===== src/rtl/atm_account_server_if.sv =====
// Request/response handshake bundle between the ATM front-end controller and the account server.
interface atm_account_server_if #(
  parameter int BAL_W = 32
);
  logic             req_valid;
  logic             req_ready;
  logic [2:0]       req_op;
  logic [3:0]       req_card;
  logic [15:0]      req_pin;
  logic [BAL_W-1:0] req_amount;
  logic             rsp_valid;
  logic             rsp_ready;
  logic [2:0]       rsp_status;
  logic [BAL_W-1:0] rsp_balance;

  modport master (
    output req_valid, req_op, req_card, req_pin, req_amount, rsp_ready,
    input  req_ready, rsp_valid, rsp_status, rsp_balance
  );

  modport slave (
    input  req_valid, req_op, req_card, req_pin, req_amount, rsp_ready,
    output req_ready, rsp_valid, rsp_status, rsp_balance
  );
endinterface


===== src/rtl/atm_account_server.sv =====
// Account database for the ATM datapath: owns PINs, balances, fail counters, locks and the session,
// and answers one request at a time through an IDLE -> LOOKUP -> EXEC -> RESP sequence.
module atm_account_server #(
  parameter int NUM_ACCOUNTS = 6,
  parameter int BAL_W        = 32,
  parameter int MAX_TRIES    = 3
) (
  input logic                 clk,
  input logic                 rst,
  atm_account_server_if.slave bus
);
  localparam int IDX_W = $clog2(NUM_ACCOUNTS);
  localparam int CNT_W = $clog2(MAX_TRIES + 1);

  localparam logic [2:0] OP_VERIFY   = 3'd0;
  localparam logic [2:0] OP_BALANCE  = 3'd1;
  localparam logic [2:0] OP_DEPOSIT  = 3'd2;
  localparam logic [2:0] OP_LOGOUT   = 3'd4;

  localparam logic [2:0] ST_OK       = 3'd0;
  localparam logic [2:0] ST_BAD_CARD = 3'd1;
  localparam logic [2:0] ST_BAD_PIN  = 3'd2;
  localparam logic [2:0] ST_LOCKED   = 3'd3;
  localparam logic [2:0] ST_NO_FUNDS = 3'd4;
  localparam logic [2:0] ST_OVERFLOW = 3'd5;
  localparam logic [2:0] ST_NOT_AUTH = 3'd6;
  localparam logic [2:0] ST_BAD_REQ  = 3'd7;

  typedef enum logic [1:0] {S_IDLE, S_LOOKUP, S_EXEC, S_RESP} state_t;

  state_t           state_q;
  logic [2:0]       op_q;
  logic [3:0]       card_q;
  logic [15:0]      pin_q;
  logic [BAL_W-1:0] amount_q;
  logic [3:0]       session_q;

  logic [15:0]      pinTab_q  [NUM_ACCOUNTS];
  logic [BAL_W-1:0] balTab_q  [NUM_ACCOUNTS];
  logic [CNT_W-1:0] failTab_q [NUM_ACCOUNTS];
  logic             lockTab_q [NUM_ACCOUNTS];

  logic [2:0]       status_q, status_d;
  logic [BAL_W-1:0] rspBal_q, rspBal_d;
  logic             wrBal_q, wrBal_d;
  logic             clrSess_q, clrSess_d;
  logic             setSess_q, setSess_d;
  logic             failInc_q, failInc_d;
  logic             failClr_q, failClr_d;
  logic             setLock_q, setLock_d;

  logic             reqReady_q, rspValid_q;
  logic [2:0]       rspStatus_q;
  logic [BAL_W-1:0] rspBalance_q;

  logic             cardOk;
  logic [IDX_W-1:0] idx;
  logic [BAL_W-1:0] curBal;
  logic [CNT_W-1:0] failNext;
  logic [BAL_W:0]   sum;

  assign cardOk   = (card_q != 4'd0) && (card_q < 4'(NUM_ACCOUNTS));
  assign idx      = cardOk ? card_q[IDX_W-1:0] : '0;
  assign curBal   = balTab_q[idx];
  assign failNext = failTab_q[idx] + CNT_W'(1);
  assign sum      = {1'b0, curBal} + {1'b0, amount_q};

  // Decide outcome and pending table/session updates; the first rule that hits wins.
  always_comb begin
    status_d  = ST_OK;
    rspBal_d  = '0;
    wrBal_d   = 1'b0;
    clrSess_d = 1'b0;
    setSess_d = 1'b0;
    failInc_d = 1'b0;
    failClr_d = 1'b0;
    setLock_d = 1'b0;
    if (op_q > OP_LOGOUT) begin
      status_d = ST_BAD_REQ;
    end else if (op_q == OP_LOGOUT) begin
      clrSess_d = 1'b1;
    end else if (!cardOk) begin
      status_d = ST_BAD_CARD;
    end else if (lockTab_q[idx]) begin
      status_d = ST_LOCKED;
    end else if (op_q == OP_VERIFY) begin
      clrSess_d = 1'b1;
      if (pin_q == pinTab_q[idx]) begin
        setSess_d = 1'b1;
        failClr_d = 1'b1;
      end else begin
        status_d  = ST_BAD_PIN;
        failInc_d = 1'b1;
        setLock_d = (failNext >= CNT_W'(MAX_TRIES));
      end
    end else if (session_q != card_q) begin
      status_d = ST_NOT_AUTH;
    end else if (op_q != OP_BALANCE && amount_q == '0) begin
      status_d = ST_BAD_REQ;
    end else if (op_q == OP_BALANCE) begin
      rspBal_d = curBal;
    end else if (op_q == OP_DEPOSIT) begin
      if (sum[BAL_W]) begin
        status_d = ST_OVERFLOW;
        rspBal_d = curBal;
      end else begin
        wrBal_d  = 1'b1;
        rspBal_d = sum[BAL_W-1:0];
      end
    end else if (amount_q > curBal) begin
      status_d = ST_NO_FUNDS;
      rspBal_d = curBal;
    end else begin
      wrBal_d  = 1'b1;
      rspBal_d = curBal - amount_q;
    end
  end

  // Single sequencer; a successful op's response balance doubles as the value written back.
  always_ff @(posedge clk) begin
    if (rst) begin
      state_q      <= S_IDLE;
      op_q         <= '0;
      card_q       <= '0;
      pin_q        <= '0;
      amount_q     <= '0;
      session_q    <= '0;
      status_q     <= '0;
      rspBal_q     <= '0;
      wrBal_q      <= 1'b0;
      clrSess_q    <= 1'b0;
      setSess_q    <= 1'b0;
      failInc_q    <= 1'b0;
      failClr_q    <= 1'b0;
      setLock_q    <= 1'b0;
      reqReady_q   <= 1'b1;
      rspValid_q   <= 1'b0;
      rspStatus_q  <= '0;
      rspBalance_q <= '0;
      for (int i = 0; i < NUM_ACCOUNTS; i++) begin
        pinTab_q[i]  <= {4{i[3:0]}};
        balTab_q[i]  <= BAL_W'(i * 1111);
        failTab_q[i] <= '0;
        lockTab_q[i] <= 1'b0;
      end
    end else begin
      case (state_q)
        S_IDLE: begin
          if (bus.req_valid && reqReady_q) begin
            op_q       <= bus.req_op;
            card_q     <= bus.req_card;
            pin_q      <= bus.req_pin;
            amount_q   <= bus.req_amount;
            reqReady_q <= 1'b0;
            state_q    <= S_LOOKUP;
          end
        end
        S_LOOKUP: begin
          status_q  <= status_d;
          rspBal_q  <= rspBal_d;
          wrBal_q   <= wrBal_d;
          clrSess_q <= clrSess_d;
          setSess_q <= setSess_d;
          failInc_q <= failInc_d;
          failClr_q <= failClr_d;
          setLock_q <= setLock_d;
          state_q   <= S_EXEC;
        end
        S_EXEC: begin
          if (setSess_q) session_q <= card_q;
          else if (clrSess_q) session_q <= '0;
          if (failClr_q) failTab_q[idx] <= '0;
          else if (failInc_q) failTab_q[idx] <= failNext;
          if (setLock_q) lockTab_q[idx] <= 1'b1;
          if (wrBal_q) balTab_q[idx] <= rspBal_q;
          rspValid_q   <= 1'b1;
          rspStatus_q  <= status_q;
          rspBalance_q <= rspBal_q;
          state_q      <= S_RESP;
        end
        S_RESP: begin
          if (bus.rsp_ready) begin
            rspValid_q <= 1'b0;
            reqReady_q <= 1'b1;
            state_q    <= S_IDLE;
          end
        end
        default: state_q <= S_IDLE;
      endcase
    end
  end

  assign bus.req_ready   = reqReady_q;
  assign bus.rsp_valid   = rspValid_q;
  assign bus.rsp_status  = rspStatus_q;
  assign bus.rsp_balance = rspBalance_q;
endmodule


===== src/flat_wrapper.sv =====
// flat-port wrapper written by rule: the top's interface ports become plain ports
module atm_account_server_flat 
#(
  parameter int NUM_ACCOUNTS = 6,
  parameter int BAL_W        = 32,
  parameter int MAX_TRIES    = 3
)
  (clk, rst, bus_req_valid, bus_req_op, bus_req_card, bus_req_pin, bus_req_amount, bus_rsp_ready, bus_req_ready, bus_rsp_valid, bus_rsp_status, bus_rsp_balance);
  atm_account_server_if #(.BAL_W(BAL_W)) bus_i ();
  input logic clk;
  input logic rst;
  input wire logic [$bits(bus_i.req_valid)-1:0] bus_req_valid;
  input wire logic [$bits(bus_i.req_op)-1:0] bus_req_op;
  input wire logic [$bits(bus_i.req_card)-1:0] bus_req_card;
  input wire logic [$bits(bus_i.req_pin)-1:0] bus_req_pin;
  input wire logic [$bits(bus_i.req_amount)-1:0] bus_req_amount;
  input wire logic [$bits(bus_i.rsp_ready)-1:0] bus_rsp_ready;
  output wire logic [$bits(bus_i.req_ready)-1:0] bus_req_ready;
  output wire logic [$bits(bus_i.rsp_valid)-1:0] bus_rsp_valid;
  output wire logic [$bits(bus_i.rsp_status)-1:0] bus_rsp_status;
  output wire logic [$bits(bus_i.rsp_balance)-1:0] bus_rsp_balance;
  assign bus_i.req_valid = bus_req_valid;
  assign bus_i.req_op = bus_req_op;
  assign bus_i.req_card = bus_req_card;
  assign bus_i.req_pin = bus_req_pin;
  assign bus_i.req_amount = bus_req_amount;
  assign bus_i.rsp_ready = bus_rsp_ready;
  assign bus_req_ready = bus_i.req_ready;
  assign bus_rsp_valid = bus_i.rsp_valid;
  assign bus_rsp_status = bus_i.rsp_status;
  assign bus_rsp_balance = bus_i.rsp_balance;
  atm_account_server #(.NUM_ACCOUNTS(NUM_ACCOUNTS), .BAL_W(BAL_W), .MAX_TRIES(MAX_TRIES)) u_core (.clk(clk), .rst(rst), .bus(bus_i));
endmodule

===== config.mk =====
export PLATFORM = asap7
export DESIGN_NAME = atm_account_server_flat
export DESIGN_NICKNAME = d
export VERILOG_FILES = /design/src/rtl/atm_account_server_if.sv /design/src/rtl/atm_account_server.sv /design/src/flat_wrapper.sv
export SDC_FILE = /design/constraint.sdc
export NUM_CORES = 1
export LEC_CHECK = 0
export ABC_AREA = 1
export BUFFER_PORTS_ARGS = -buffer_cell BUFx2_ASAP7_75t_R
export CAP_MARGIN = 10
export CORE_UTILIZATION = 63
export CORNER = TC
export CTS_CLUSTER_SIZE = 14
export DETAILED_ROUTE_END_ITERATION = 16
export GPL_ROUTABILITY_DRIVEN = 0
export PLACE_DENSITY = 0.83
export SLEW_MARGIN = 0
export SYNTH_ARGS = -nofsm -noshare
export SYNTH_HDL_FRONTEND = slang
export SYNTH_SLANG_ARGS = --single-unit

===== constraint.sdc =====
# times in ps, capacitances in fF
create_clock -name clk -period 860 [get_ports clk]
set_clock_uncertainty 5 [all_clocks]
set_input_delay 86 -clock clk [delete_from_list [all_inputs] [get_ports clk]]
set_output_delay 86 -clock clk [all_outputs]
set_load 2 [all_outputs]

## Yosys cells after proc, flatten, opt, wreduce, memory -nomap -nowiden

Memory sizes are Yosys's and may differ from the RTL's.
Index checks and enable logic that the tools add are counted.

- Register bits after elaboration: 138
- Memory bits (writable): 282
- Output and inout bits: 37
- Memories: 4

- $add $sub $neg: 3
- $lt $le $gt $ge: 4
- Equal/unequal tests: 11
- Multiplexer cells: 97
- Bitwise gates (word level): 1
- Reduce and logical (&&, ||, !) cells: 18

Memory list:

| memory | depth | bits a word | read ports | clocked after memory_dff | wr ports | line | RTL |
|---|---|---|---|---|---|---|---|
| u_core.balTab_q | 6 | 32 | 1 | 0 | 6 | atm_account_server.sv:39 | `logic [BAL_W-1:0] balTab_q [NUM_ACCOUNTS];` |
| u_core.pinTab_q | 6 | 12 | 1 | 0 | 6 | atm_account_server.sv:38 | `logic [15:0] pinTab_q [NUM_ACCOUNTS];` |
| u_core.failTab_q | 6 | 2 | 1 | 0 | 6 | atm_account_server.sv:40 | `logic [CNT_W-1:0] failTab_q [NUM_ACCOUNTS];` |
| u_core.lockTab_q | 6 | 1 | 1 | 0 | 6 | atm_account_server.sv:41 | `logic lockTab_q [NUM_ACCOUNTS];` |

Operators by type and width:

| cell | number |
|---|---|
| 32-bit two-way mux | 12 |
| 1-bit two-way mux | 60 |
| 3-bit two-way mux | 15 |
| 32-bit by 32-bit adder with 33-bit output | 1 |
| 32-bit greater-than comparator | 1 |
| 32-bit logical NOT | 1 |
| 32-bit OR reduction | 1 |
| 32-bit subtractor | 1 |
| 16-bit equality test | 1 |
| 2-bit two-way mux | 5 |
| 4-bit two-way mux | 2 |
| 2-bit case mux with 4 select lines | 1 |
| 2-bit AND reduction | 4 |
| 2-bit nonzero test | 3 |
| 2-bit equality test (second input constant) | 2 |
| 4-bit by 3-bit < comparator with 1-bit output (second input constant) | 1 |
| 4-bit inequality test | 1 |
| 1-bit case mux with 2 select lines | 2 |
| 4-bit nonzero test | 1 |
| 3-bit by 1-bit equality test with 1-bit output (second input constant) | 1 |
| 3-bit by 2-bit equality test with 1-bit output (second input constant) | 1 |
| 3-bit equality test (second input constant) | 1 |
| 3-bit greater-than comparator (second input constant) | 1 |
| 1-bit logical AND | 3 |
| other kinds (12) | 12 |

## Depth between registers and ports, before layout

Gate-level depths: netlist of run 1.
An unclocked memory read counts as a cell.

- Word-level depth: 15
- Depth in mapped cells: 24

## Worst setup path before layout of run 1

OpenSTA, ideal clock, no wires.

- Path type: reg-to-reg
- Start: reg u_core.card_q[3]
- End: reg u_core.rspBal_q[6]
- Setup time: 21.5 ps
- Data arrival time: 628.4 ps
- Data required time: 833.5 ps
- Path slack: 205.1 ps
- Cell stages (with the launch flop): 25
- Buffers on the path: 6
- Clock period less this slack: 654.9 ps
- Cells stage by stage: DFFHQNx1 -> BUFx3 -> OAI21x1 -> BUFx6f -> NOR2x2 -> BUFx3 -> BUFx4f -> NAND2x1 -> NAND3x1 -> INVx1 -> NOR2x1 -> INVx1 -> FAx1 -> MAJx2 -> OAI21x1 -> NAND2x1 -> AOI21x1 -> OAI21x1 -> AOI21x1 -> BUFx6f -> OAI21x1 -> BUFx3 -> OA21x2 -> OAI21x1 -> AOI21x1

- Cells in the longest elaborated chain, start to end: 15
- Elaborated cells between the ends (all ways): 21
- Those cells by class: add/sub: 2; order compare: 2; eq/ne: 1; mux: 12; reduce/logical: 2; memory: 2

Ends and longest elaborated chain:

| item | line | RTL |
|---|---|---|
| start, declared | atm_account_server.sv:33 | `logic [3:0] card_q;` |
| start signal, assigned | atm_account_server.sv:151 | `card_q <= bus.req_card;` |
| 4-bit by 3-bit < comparator with 1-bit output / 4-bit nonzero test (equally long branches) | atm_account_server.sv:62 | `assign cardOk = (card_q != 4'd0) && (card_q < 4'(NUM_ACCOUNTS));` |
| 1-bit logical AND | atm_account_server.sv:62 |  |
| 3-bit two-way mux | atm_account_server.sv:63 | `assign idx = cardOk ? card_q[IDX_W-1:0] : '0;` |
| memory 6 x 32 bit | n/a |  |
| 32-bit subtractor (tied with other cells) | atm_account_server.sv:115 | `rspBal_d = curBal - amount_q;` |
| 32-bit two-way mux, on equally long branches | atm_account_server.sv:110, atm_account_server.sv:103 |  |
| 32-bit two-way mux | atm_account_server.sv:102 | `end else if (op_q == OP_DEPOSIT) begin` |
| 32-bit two-way mux | atm_account_server.sv:100 | `end else if (op_q == OP_BALANCE) begin` |
| 32-bit two-way mux | atm_account_server.sv:98 | `end else if (op_q != OP_BALANCE && amount_q == '0) begin` |
| 32-bit two-way mux | atm_account_server.sv:96 | `end else if (session_q != card_q) begin` |
| 32-bit two-way mux | atm_account_server.sv:86 | `end else if (op_q == OP_VERIFY) begin` |
| 32-bit two-way mux | atm_account_server.sv:84 | `end else if (lockTab_q[idx]) begin` |
| 32-bit two-way mux * | atm_account_server.sv:82 | `end else if (!cardOk) begin` |
| 32-bit two-way mux * | atm_account_server.sv:80 | `end else if (op_q == OP_LOGOUT) begin` |
| 32-bit two-way mux * | atm_account_server.sv:78 | `if (op_q > OP_LOGOUT) begin` |
| end signal, assigned | atm_account_server.sv:160 | `rspBal_q <= rspBal_d;` |
| end, declared | atm_account_server.sv:44 | `logic [BAL_W-1:0] rspBal_q, rspBal_d;` |

Mark *: on every way between the ends. The rest lies on a longest branch, timed or not.
A chain may end at the register's enable or synchronous reset.

## Worst setup path after layout of run 1

- Start: reg u_core.card_q[2]
- End: reg u_core.rspBal_q[10]

Same word-level chain as after synthesis.

==> results.yml, run 1 <==
run_status:
  status: "finished, final reports clean"
floorplan:
  rows: 86
  coreArea_um2: 543
  io_pins: 96
  die_area_um2: 648
  die_y_um: 25.5
  initial_core_util_pct: 63.8
  die_w_um: 25.5
clock_network:
  cts.repair.resized: 0
  clk_transition_reported_paths_ps: 15
  cts_max_level: 1
  clkLatencyLatePin_ps: 108
  clk_path_buf_depth: 3
  cts-root-buf: "BUFx8"
  cts-buffers-inserted: 28
  cts_tree: "built"
  cts_setup_buffers: 0
  cts.sinks: 348
  postCtsHoldBufs: 0
synthesis:
  ys.flop_type: "DFFHQNx1"
  ys_top_cells_by_area: "DFFHQNx1 (29%), NAND2x1 (9.7%), OAI21x1 (8.8%), AOI21x1 (7.3%), NOR2x1 (5.9%)"
  yosysMostFrequentCell: "INVx1"
  synth_nets: 2980
  synth_top_area_share_pct: 29.3
  async_reset_ff_share_pct: 0
  synthCells: 2919
  yosysWarnings: 8
  syn_area_um2: 347
  ys_ff_latch: 348
  yosysTopAreaCell: "DFFHQNx1"
  synth_area_per_cell_um2: 0.119
  synth_common_cells: "INVx1 (462), NAND2x1 (383), DFFHQNx1 (348)"
  synth_cell_type_count: 38
  ys_seq_area_share_pct: 29.3
final_layout:
  area_growth_pct: 3.42
  nFillCells: 2690
  multi_input_area_um2: 210
  drive_gt1_share_pct: 18.0
  fin_nets: 2961
  fin_cells: 3087
  n_antenna_cell: 0
  regArea_um2: 101
critical_path:
  r2r-start: "u_core.card_q[2]"
  regToRegSetupSlack_ps: 55
  crit_path_start: "u_core.card_q[2]"
  cpMostUsedCell: "OAI21x1"
  crit_type: "flip-flop to flip-flop"
  crit_required_ps: 934
  cp_slowest_stage_delay_ps: 78
  arrival_ps: 879
  critPathTopFamily: "buffers and inverters"
  critPathCaptureType: "flip-flop"
  crit_chain: "BUFx3 > AND2x2 > NOR2x1 > INVx2 > OAI21x1 > OAI21x1 > NOR2x1 > INVx1 > FAx1 > AOI21x1 > OAI21x1 > NOR2x1 > OAI21x1 > AOI21x1 > NOR3x2 > BUFx3 > INVx2 > NAND2x1 > NOR2x1 > OAI21x1 > AOI21x1"
  start_kind: "flip-flop"
  cp_max_fo: 28
  path_buf_inv: 5
  slowest_stage: "DFFHQNx1"
power:
  p_leak_nw: 312
  intPower_uw: 978
  combPwrFrac_pct: 42.4
  vdd_drop_max_v: 0.00214
  seqPwrFrac_pct: 32.4
  p_per_area_nw_per_um2: 4600
  p_clk_share_pct: 25.3
  switching_share_pct: 40.7
  p_switching_uw: 670
route:
  first_pass_iters: 4
  first_iter_violations: 568
  drc: 0
  post_drt_wl_per_cell_um: 2.79
  vias_per_cell: 8.47
  totalWireLength_um: 8600
  antenna_left: 0
  num_vias: 26155
place:
  place_inst: 3042
  io_buffers: 95
  hpwl_um: 6440
sta:
  slew_violations: 0
  fmax_ghz: 1.24
  rsz0062_at_grt: "false"
  worst_pin_slew_ps: 283
  period_needed_ps: 805
  final.setup.tns_ps: 0
  setup_viol: 0
  maxSlewHeadroom_pct: 11.7
  period_share_pct: 93.6
  finalHoldViolations: 0
worst_hold_path:
  hold_start: "bus_req_amount[28]"
  hp-class: "primary input to flip-flop"
grt:
  grt_use_total_pct: 15.6
  grt_pass1_vias: 23353
  grt_max_degree: 105
  grt_overflow_total: 0
  grt_pass1_wl_um: 12900
flow_run:
  cap_violations: 0
[stage by stage]
step / area [um^2] / setup WS [ps] / util (%) / hold slack, ps / power (mW)
2_1_floorplan: 347 / 205 / - / 45.7 / 1.15
5_1_grt: 358 / 34.9 / 66.0 / 5.25 / 1.69
4_1_cts: 358 / 82.3 / 66.0 / 6.67 / 1.64
3_5_place_dp: 348 / 84.9 / 64.1 / 48.5 / 1.23
6_report: 358 / 54.9 / 66.0 / 10.4 / 1.65
3_3_place_gp: 348 / 102 / 64.1 / 47.2 / 1.23
[cells by family (layout without fill, tap and decap cells)]
family          Yosys count  count (layout)  share of synthesized area [%]
compound gates          954             954                           31.8
xor+xnor                 75              75                           3.47
simple gates            870             870                           24.7
flops                   348             348                           29.3
fa+ha+maj                18              18                          0.723
buf+inv                 654             650                           10.0
[layout by cell type, fill, tap and decap left out, types with 12 or more instances in the layout]
| cell | Yosys | layout |
|---|---|---|
| INVx1 | 462 | 461 |
| NAND2x1 | 383 | 383 |
| DFFHQNx1 | 348 | 347 |
| OAI21x1 | 262 | 262 |
| NOR2x1 | 234 | 234 |
| AOI21x1 | 218 | 218 |
| AO32x1 | 153 | 153 |
| BUFx2 | 158 | 111 |
| OA21x2 | 110 | 110 |
| AO21x1 | 83 | 83 |
| NAND3x1 | 74 | 74 |
| XOR2x2 | 72 | 72 |
| OA211x2 | 59 | 59 |
| AND2x2 | 54 | 54 |
| AND3x1 | 39 | 39 |
| AOI211x1 | 34 | 34 |
| BUFx3 | 15 | 32 |
| AOI22x1 | 28 | 28 |
| OR3x1 | 27 | 27 |
| NOR3x1 | 25 | 25 |
| BUFx16f | 0 | 25 |
| MAJx2 | 16 | 16 |
| INVx2 | 12 | 12 |
[cell type report]
type	count	area share (%)
Sequential cell	348	28.3
Clock buffer	44	2.71
Tap cell	172	1.40
Timing Repair Buffer	131	2.88
Inverter	474	5.84
Multi-Input combinational cell	1917	58.7
Clock inverter	1	0.155
[power groups by stage]
stage | sequential (mW) | clock (mW) | combinational, mW
after floorplan | 0.532 | 0 | 0.619
after global placement | 0.546 | 0 | 0.681
after detailed placement | 0.547 | 0 | 0.687
after CTS | 0.533 | 0.415 | 0.690
after global routing | 0.534 | 0.432 | 0.722
final | 0.533 | 0.416 | 0.699
[registers in the layout (all words and copies together), names as in the netlist]
signal / flops
u_core.balTab_q: 192
u_core.amount_q: 32
u_core.bus.rsp_balance: 32
u_core.rspBal_q: 32
u_core.pin_q: 16
u_core.failTab_q: 12
u_core.lockTab_q: 6
u_core.card_q: 4
u_core.session_q: 4
u_core.bus.rsp_status: 3
u_core.op_q: 3
u_core.status_q: 3
u_core.state_q: 2
u_core.bus.req_ready: 1
u_core.bus.rsp_valid: 1
u_core.clrSess_q: 1
u_core.failInc_q: 1
u_core.setLock_q: 1
u_core.setSess_q: 1
u_core.wrBal_q: 1
[per-layer routing]
layer	vias up	routed length [um]	part of all wire, %	GRT usage, %
M7	-	4	0.047	0
M6	2	6	0.070	0
M5	13	264	3.1	2.99
M4	241	1290	15	4.44
M3	2138	4090	48	31.3
M2	14080	2950	34	37.4
M1	9681	-	-	-
[worst paths after layout]
path / to / depth (start not counted)
max: u_core.rspBal_q[10] / 21
min: u_core.amount_q[28] / 2
max reg2reg: u_core.rspBal_q[10] / 21
min reg2reg: u_core.balTab_q[5][9] / 1
Power figures use the tool's default switching activity.
==> run 2: changes to the inputs <==
--- a/config.mk
+++ b/config.mk
@@ -5,15 +5,15 @@
 export SDC_FILE = /design/constraint.sdc
 export NUM_CORES = 1
 export LEC_CHECK = 0
-export ABC_AREA = 1
 export BUFFER_PORTS_ARGS = -buffer_cell BUFx2_ASAP7_75t_R
 export CAP_MARGIN = 10
-export CORE_UTILIZATION = 63
+export CORE_UTILIZATION = 62
 export CORNER = TC
 export CTS_CLUSTER_SIZE = 14
 export DETAILED_ROUTE_END_ITERATION = 16
 export GPL_ROUTABILITY_DRIVEN = 0
-export PLACE_DENSITY = 0.83
+export PLACE_DENSITY = 0.82
+export RECOVER_POWER = 25
 export SLEW_MARGIN = 0
 export SYNTH_ARGS = -nofsm -noshare
 export SYNTH_HDL_FRONTEND = slang
==> results.yml, run 2 <==
sta:
  fmax_ghz: 1.25
  maxSlewHeadroom_pct: -54.6
  period_share_pct: 93.0
  finalHoldViolations: 0
  slew_violations: 111
  rsz0062_at_grt: "false"
  period_needed_ps: 800
  worst_pin_slew_ps: 495
  final.setup.tns_ps: 0
  setup_slack_ps: 60.2
  setup_viol: 0
clock_network:
  cts_setup_buffers: 0
  cts-root-buf: "BUFx8"
  cts_tree: "built"
  cts.sinks: 348
  clk_path_buf_depth: 3
  cts-buffers-inserted: 28
  cts.repair.resized: 0
  clkLatencyLatePin_ps: 102
  clk_transition_reported_paths_ps: 13
  cts_max_level: 1
  postCtsHoldBufs: 0
synthesis:
  synth_common_cells: "DFFHQNx1 (348), OR3x1 (235), OAI21x1 (201)"
  synth_comb_area_leader: "compound AO/OA/AOI/OAI gates"
  synth_simple_gate_area_share_pct: 22.3
  ys.flop_type: "DFFHQNx1"
  synth_nets: 2451
  syn_area_um2: 311
  ys_ff_latch: 348
  yosysMostFrequentCell: "DFFHQNx1"
  synth_compound_area_share_pct: 33.0
  yosys.area_share.adder_pct: 1.90
  yosysWarnings: 8
  synth_cell_type_count: 50
  synth_area_per_cell_um2: 0.130
  synth_top_area_share_pct: 32.6
  yosysTopAreaCell: "DFFHQNx1"
  ys_seq_area_share_pct: 32.6
  ys_top_cells_by_area: "DFFHQNx1 (33%), OAI21x1 (7.5%), OR3x1 (6.6%), OA211x2 (4.6%), BUFx2 (4.3%)"
  async_reset_ff_share_pct: 0
  synthCells: 2390
  synth-xor-area-share_pct: 2.74
floorplan:
  die_area_um2: 595
  rows: 82
  coreArea_um2: 495
  die_y_um: 24.4
  die_w_um: 24.4
  initial_core_util_pct: 62.9
  io_pins: 96
place:
  place_inst: 2468
  io_buffers: 95
  place_area_um2: 309
  dp_slack_ps: 86.0
  hpwl_um: 5790
critical_path:
  critPathCaptureType: "flip-flop"
  crit_type: "flip-flop to flip-flop"
  crit_path_start: "u_core.card_q[0]"
  cp_max_fo: 80
  r2r-start: "u_core.card_q[0]"
  crit_required_ps: 947
  critPathTopFamily: "compound AO/OA/AOI/OAI gates"
  start_kind: "flip-flop"
  slowest_stage: "AND2x2"
  crit_chain: "BUFx6f > AND2x2 > AO21x1 > OAI22x1 > NOR3x1 > INVx1 > FAx1 > INVx1 > OA31x2 > OR3x1 > AO31x2 > AO211x2 > AO221x1 > AO31x2 > AND2x2 > OA21x2 > OA211x2 > OAI22x1 > AO32x2"
  cp_slowest_stage_delay_ps: 72
  arrival_ps: 886
  path_buf_inv: 3
route:
  wl_m3_um: 3880
  vias_per_cell: 9.50
  first_iter_violations: 671
  post_drt_wl_per_cell_um: 3.25
  totalWireLength_um: 8170
  wl_m4_um: 1230
  first_pass_iters: 6
  drc: 0
  antenna_left: 0
  wl_m2_um: 2700
  num_vias: 23848
final_layout:
  fin_area_um2: 319
  area_growth_pct: 2.40
  layout_common_cells: "DFFHQNx1 (347), OR3x1 (235), OAI21x1 (201), NAND2x1 (136), INVx1 (127)"
  fin_cells: 2510
  largest_register: "u_core.balTab_q"
  final_common_cell: "DFFHQNx1"
  n_antenna_cell: 0
  fin_nets: 2395
  final_util_pct: 64.4
  largest_register_ffs: 192
  drive_gt1_share_pct: 31.9
  nFillCells: 2453
power:
  vdd_drop_max_v: 0.00230
  p_leak_nw: 306
  p_per_area_nw_per_um2: 4210
flow_run:
  cap_violations: 1
grt:
  use_m4_pct: 4.73
  grt_use_total_pct: 16.0
  use_m3_pct: 32.3
  grt_overflow_total: 0
  use_m2_pct: 36.8
  busiest_layer: "M2"
  grt_pass1_vias: 20616
  grt_pass1_wl_um: 11900
  grt_max_degree: 111
run_status:
  status: "finished, violations left"
  violations: "capacitance limit, slew limit"
worst_hold_path:
  hold_start: "bus_req_amount[18]"
  hp-class: "primary input to flip-flop"
[run 2: worst paths after layout]
path                             to  slack [ps]  cells past startpoint
max             u_core.rspBal_q[27]          60                     19
min reg2reg  u_core.balTab_q[5][17]          46                      1
min             u_core.amount_q[18]          11                      2
max reg2reg     u_core.rspBal_q[27]          60                     19
[run 2: logic make-up (layout without fill, tap and decap cells)]
| kind of cell | Yosys count | in the layout |
|---|---|---|
| AOI/OAI and AO/OA | 827 | 827 |
| buffers and inverters | 348 | 304 |
| and+or+nand+nor | 770 | 770 |
| adders and majority gates | 44 | 44 |
| DFF | 348 | 348 |
| xor gates and xnor gates | 53 | 53 |
[run 2: through the flow]
| step | hold slack [ps] | total power [mW] |
|---|---|---|
| after CTS | 8.17 | 1.33 |
| after global placement | 45.7 | 0.927 |
| after global routing | 8.82 | 1.37 |
| after detailed placement | 46.2 | 0.931 |
| final | 11.2 | 1.34 |
| after floorplan | 44.6 | 0.887 |
[run 2: power by group]
part | switching (mW) | internal [mW]
Combinational | 0.222 | 0.176
Clock | 0.179 | 0.234
Sequential | 0.0236 | 0.508
Total | 0.425 | 0.917
[run 2: area by class of cell]
type | instances | area, um^2 | area share (%)
clock buffer | 42 | 9.86 | 3.09
timing repair buffer | 131 | 10.1 | 3.17
inverter | 131 | 5.85 | 1.83
tap | 164 | 4.78 | 1.50
multi-input combinational | 1694 | 187 | 58.6
sequential | 348 | 101 | 31.9
[run 2: routing by layer]
metal | share of wire, % | vias up
M7 | 0.13 | -
M6 | 0.024 | 6
M5 | 4.3 | 8
M4 | 15 | 240
M3 | 47 | 2192
M2 | 33 | 12940
M1 | - | 8462
==> run 3: changes to the inputs <==
--- a/config.mk
+++ b/config.mk
@@ -6,7 +6,8 @@
 export NUM_CORES = 1
 export LEC_CHECK = 0
 export BUFFER_PORTS_ARGS = -buffer_cell BUFx2_ASAP7_75t_R
-export CAP_MARGIN = 10
+export CAP_MARGIN = 5
+export CORE_ASPECT_RATIO = 1.2
 export CORE_UTILIZATION = 62
 export CORNER = TC
 export CTS_CLUSTER_SIZE = 14
==> results.yml, run 3 (same netlist as run 2, synthesis figures left out) <==
run_status:
  status: "finished, final reports clean"
floorplan:
  die_y_um: 26.5
  rows: 90
  die_w_um: 22.5
  coreArea_um2: 496
  initial_core_util_pct: 62.7
  die_area_um2: 596
  io_pins: 96
route:
  antenna_left: 0
  num_vias: 23720
  wl_m4_um: 1130
  first_pass_iters: 4
  post_drt_wl_per_cell_um: 3.14
  wl_m3_um: 3910
  totalWireLength_um: 7930
  wl_m2_um: 2600
  vias_per_cell: 9.40
  first_iter_violations: 678
  drc: 0
sta:
  period_needed_ps: 812
  rsz0062_at_grt: "false"
  worst_pin_slew_ps: 300
  fmax_ghz: 1.23
  finalHoldViolations: 0
  maxSlewHeadroom_pct: 6.32
  period_share_pct: 94.5
  slew_violations: 0
  setup_viol: 0
  final.setup.tns_ps: 0
critical_path:
  crit_required_ps: 941
  r2r_end: "u_core.rspBal_q[27]"
  crit_type: "flip-flop to flip-flop"
  critPathTopFamily: "compound AO/OA/AOI/OAI gates"
  path_buf_inv: 3
  regToRegSetupSlack_ps: 48
  cp_slowest_stage_delay_ps: 106
  arrival_ps: 893
  crit_chain: "INVx4 > OR3x2 > OAI22x1 > NOR3x1 > INVx1 > FAx1 > INVx1 > OA31x2 > OR3x1 > AO31x2 > AO211x2 > AO221x1 > AO31x2 > AND2x2 > OA21x2 > OA211x2 > OAI22x1 > AO32x2"
  r2r-start: "u_core.card_q[3]"
  rr_worst_depth: 18
  cp_max_fo: 31
  slowest_stage: "DFFHQNx1"
  start_kind: "flip-flop"
  critPathCaptureType: "flip-flop"
clock_network:
  cts_tree: "built"
  cts.repair.resized: 0
  cts.sinks: 348
  cts_max_level: 1
  cts-root-buf: "BUFx8"
  clk_path_buf_depth: 3
  cts_setup_buffers: 0
  cts-buffers-inserted: 28
  postCtsHoldBufs: 0
  clkLatencyLatePin_ps: 102
  clk_transition_reported_paths_ps: 14
power:
  vdd_drop_max_v: 0.00236
  p_leak_nw: 307
  combPwrFrac_pct: 29.4
  p_total_mw: 1.34
  seqPwrFrac_pct: 39.9
  p_switching_uw: 421
  p_clk_share_pct: 30.7
  switching_share_pct: 31.5
  intPower_uw: 915
  p_per_area_nw_per_um2: 4190
final_layout:
  regArea_um2: 101
  area_growth_pct: 2.56
  multi_input_area_um2: 187
  fin_nets: 2392
  drive_gt1_share_pct: 31.8
  largest_register: "u_core.balTab_q"
  layout_common_cells: "DFFHQNx1 (347), OR3x1 (235), OAI21x1 (201), NAND2x1 (136), INVx1 (127)"
  largest_register_ffs: 192
  n_antenna_cell: 0
  final_common_cell: "DFFHQNx1"
  nFillCells: 2467
worst_hold_path:
  whs_path_depth: 2
  hold_start: "bus_req_pin[3]"
  hp-class: "primary input to flip-flop"
  hold-path-endpoint: "u_core.pin_q[3]"
flow_run:
  cap_violations: 0
grt:
  grt_pass1_wl_um: 11700
  grt_overflow_total: 0
  grt_use_total_pct: 15.5
  grt_max_degree: 90
  grt_pass1_vias: 20782
place:
  hpwl_um: 5650
  io_buffers: 95
-- run 3: cell types whose count changed in the layout (fill, tap and decap cells not counted) --
cell    change
BUFx3       -2
BUFx2       -3
BUFx10      +2
-- run 3: area by class of cell --
class	instances	area share, %
Timing Repair Buffer	128	3.17
Clock buffer	42	3.09
Tap cell	180	1.64
Multi-Input combinational cell	1694	58.5
Sequential cell	348	31.8
Inverter	131	1.83
-- run 3: how the worst max path moves through the flow --
stage | startpoint | endpoint | slack [ps] | cells after the start
finish | u_core.card_q[3] | u_core.rspBal_q[27] | 48 | 18
global route | u_core.card_q[3] | u_core.rspBal_q[27] | 36 | 18
CTS | u_core.card_q[3] | u_core.rspBal_q[27] | 65 | 18
detailed placement | u_core.card_q[3] | u_core.rspBal_q[27] | 76 | 18
global placement | u_core.card_q[3] | u_core.rspBal_q[27] | 88 | 18
floorplan | u_core.card_q[0] | u_core.rspBal_q[18] | 180 | 24
-- run 3: per-layer routing --
metal,share of wire [%],GRT usage (%),up-vias
M2,33,35.0,12856
M1,-,-,8456
M7,0,0,-
M4,14,3.98,279
M6,0,0,0
M3,49,32.4,2129
M5,3.7,3.75,0
-- run 3: metrics by stage --
step,hold WS (ps),instances,cell area (um^2),utilization (%),worst slack [ps]
after floorplan,44.6,2390,311,-,180
after global placement,45.6,2481,309,62.4,87.9
after detailed placement,46.4,2481,309,62.4,75.7
after CTS,4.97,2523,319,64.3,64.7
after global routing,8.60,2523,319,64.3,35.6
final,11.9,2523,319,64.3,47.5
-- run 3: power by group through the flow --
stage,sequential (mW),clock (mW),combinational [mW]
after detailed placement,0.545,0,0.385
after CTS,0.532,0.410,0.386
after global routing,0.533,0.425,0.403
after global placement,0.545,0,0.381
final,0.532,0.411,0.393
after floorplan,0.533,0,0.354
-- run 3: worst reg2reg max path: stages, from the launching register on --
cell,delay [ps]
DFFHQNx1,106
INVx4,24
OR3x2,86
OAI22x1,32
NOR3x1,29
INVx1,33
FAx1,24
INVx1,33
OA31x2,39
OR3x1,21
AO31x2,31
AO211x2,31
AO221x1,49
AO31x2,37
AND2x2,74
OA21x2,62
OA211x2,34
OAI22x1,11
AO32x2,39
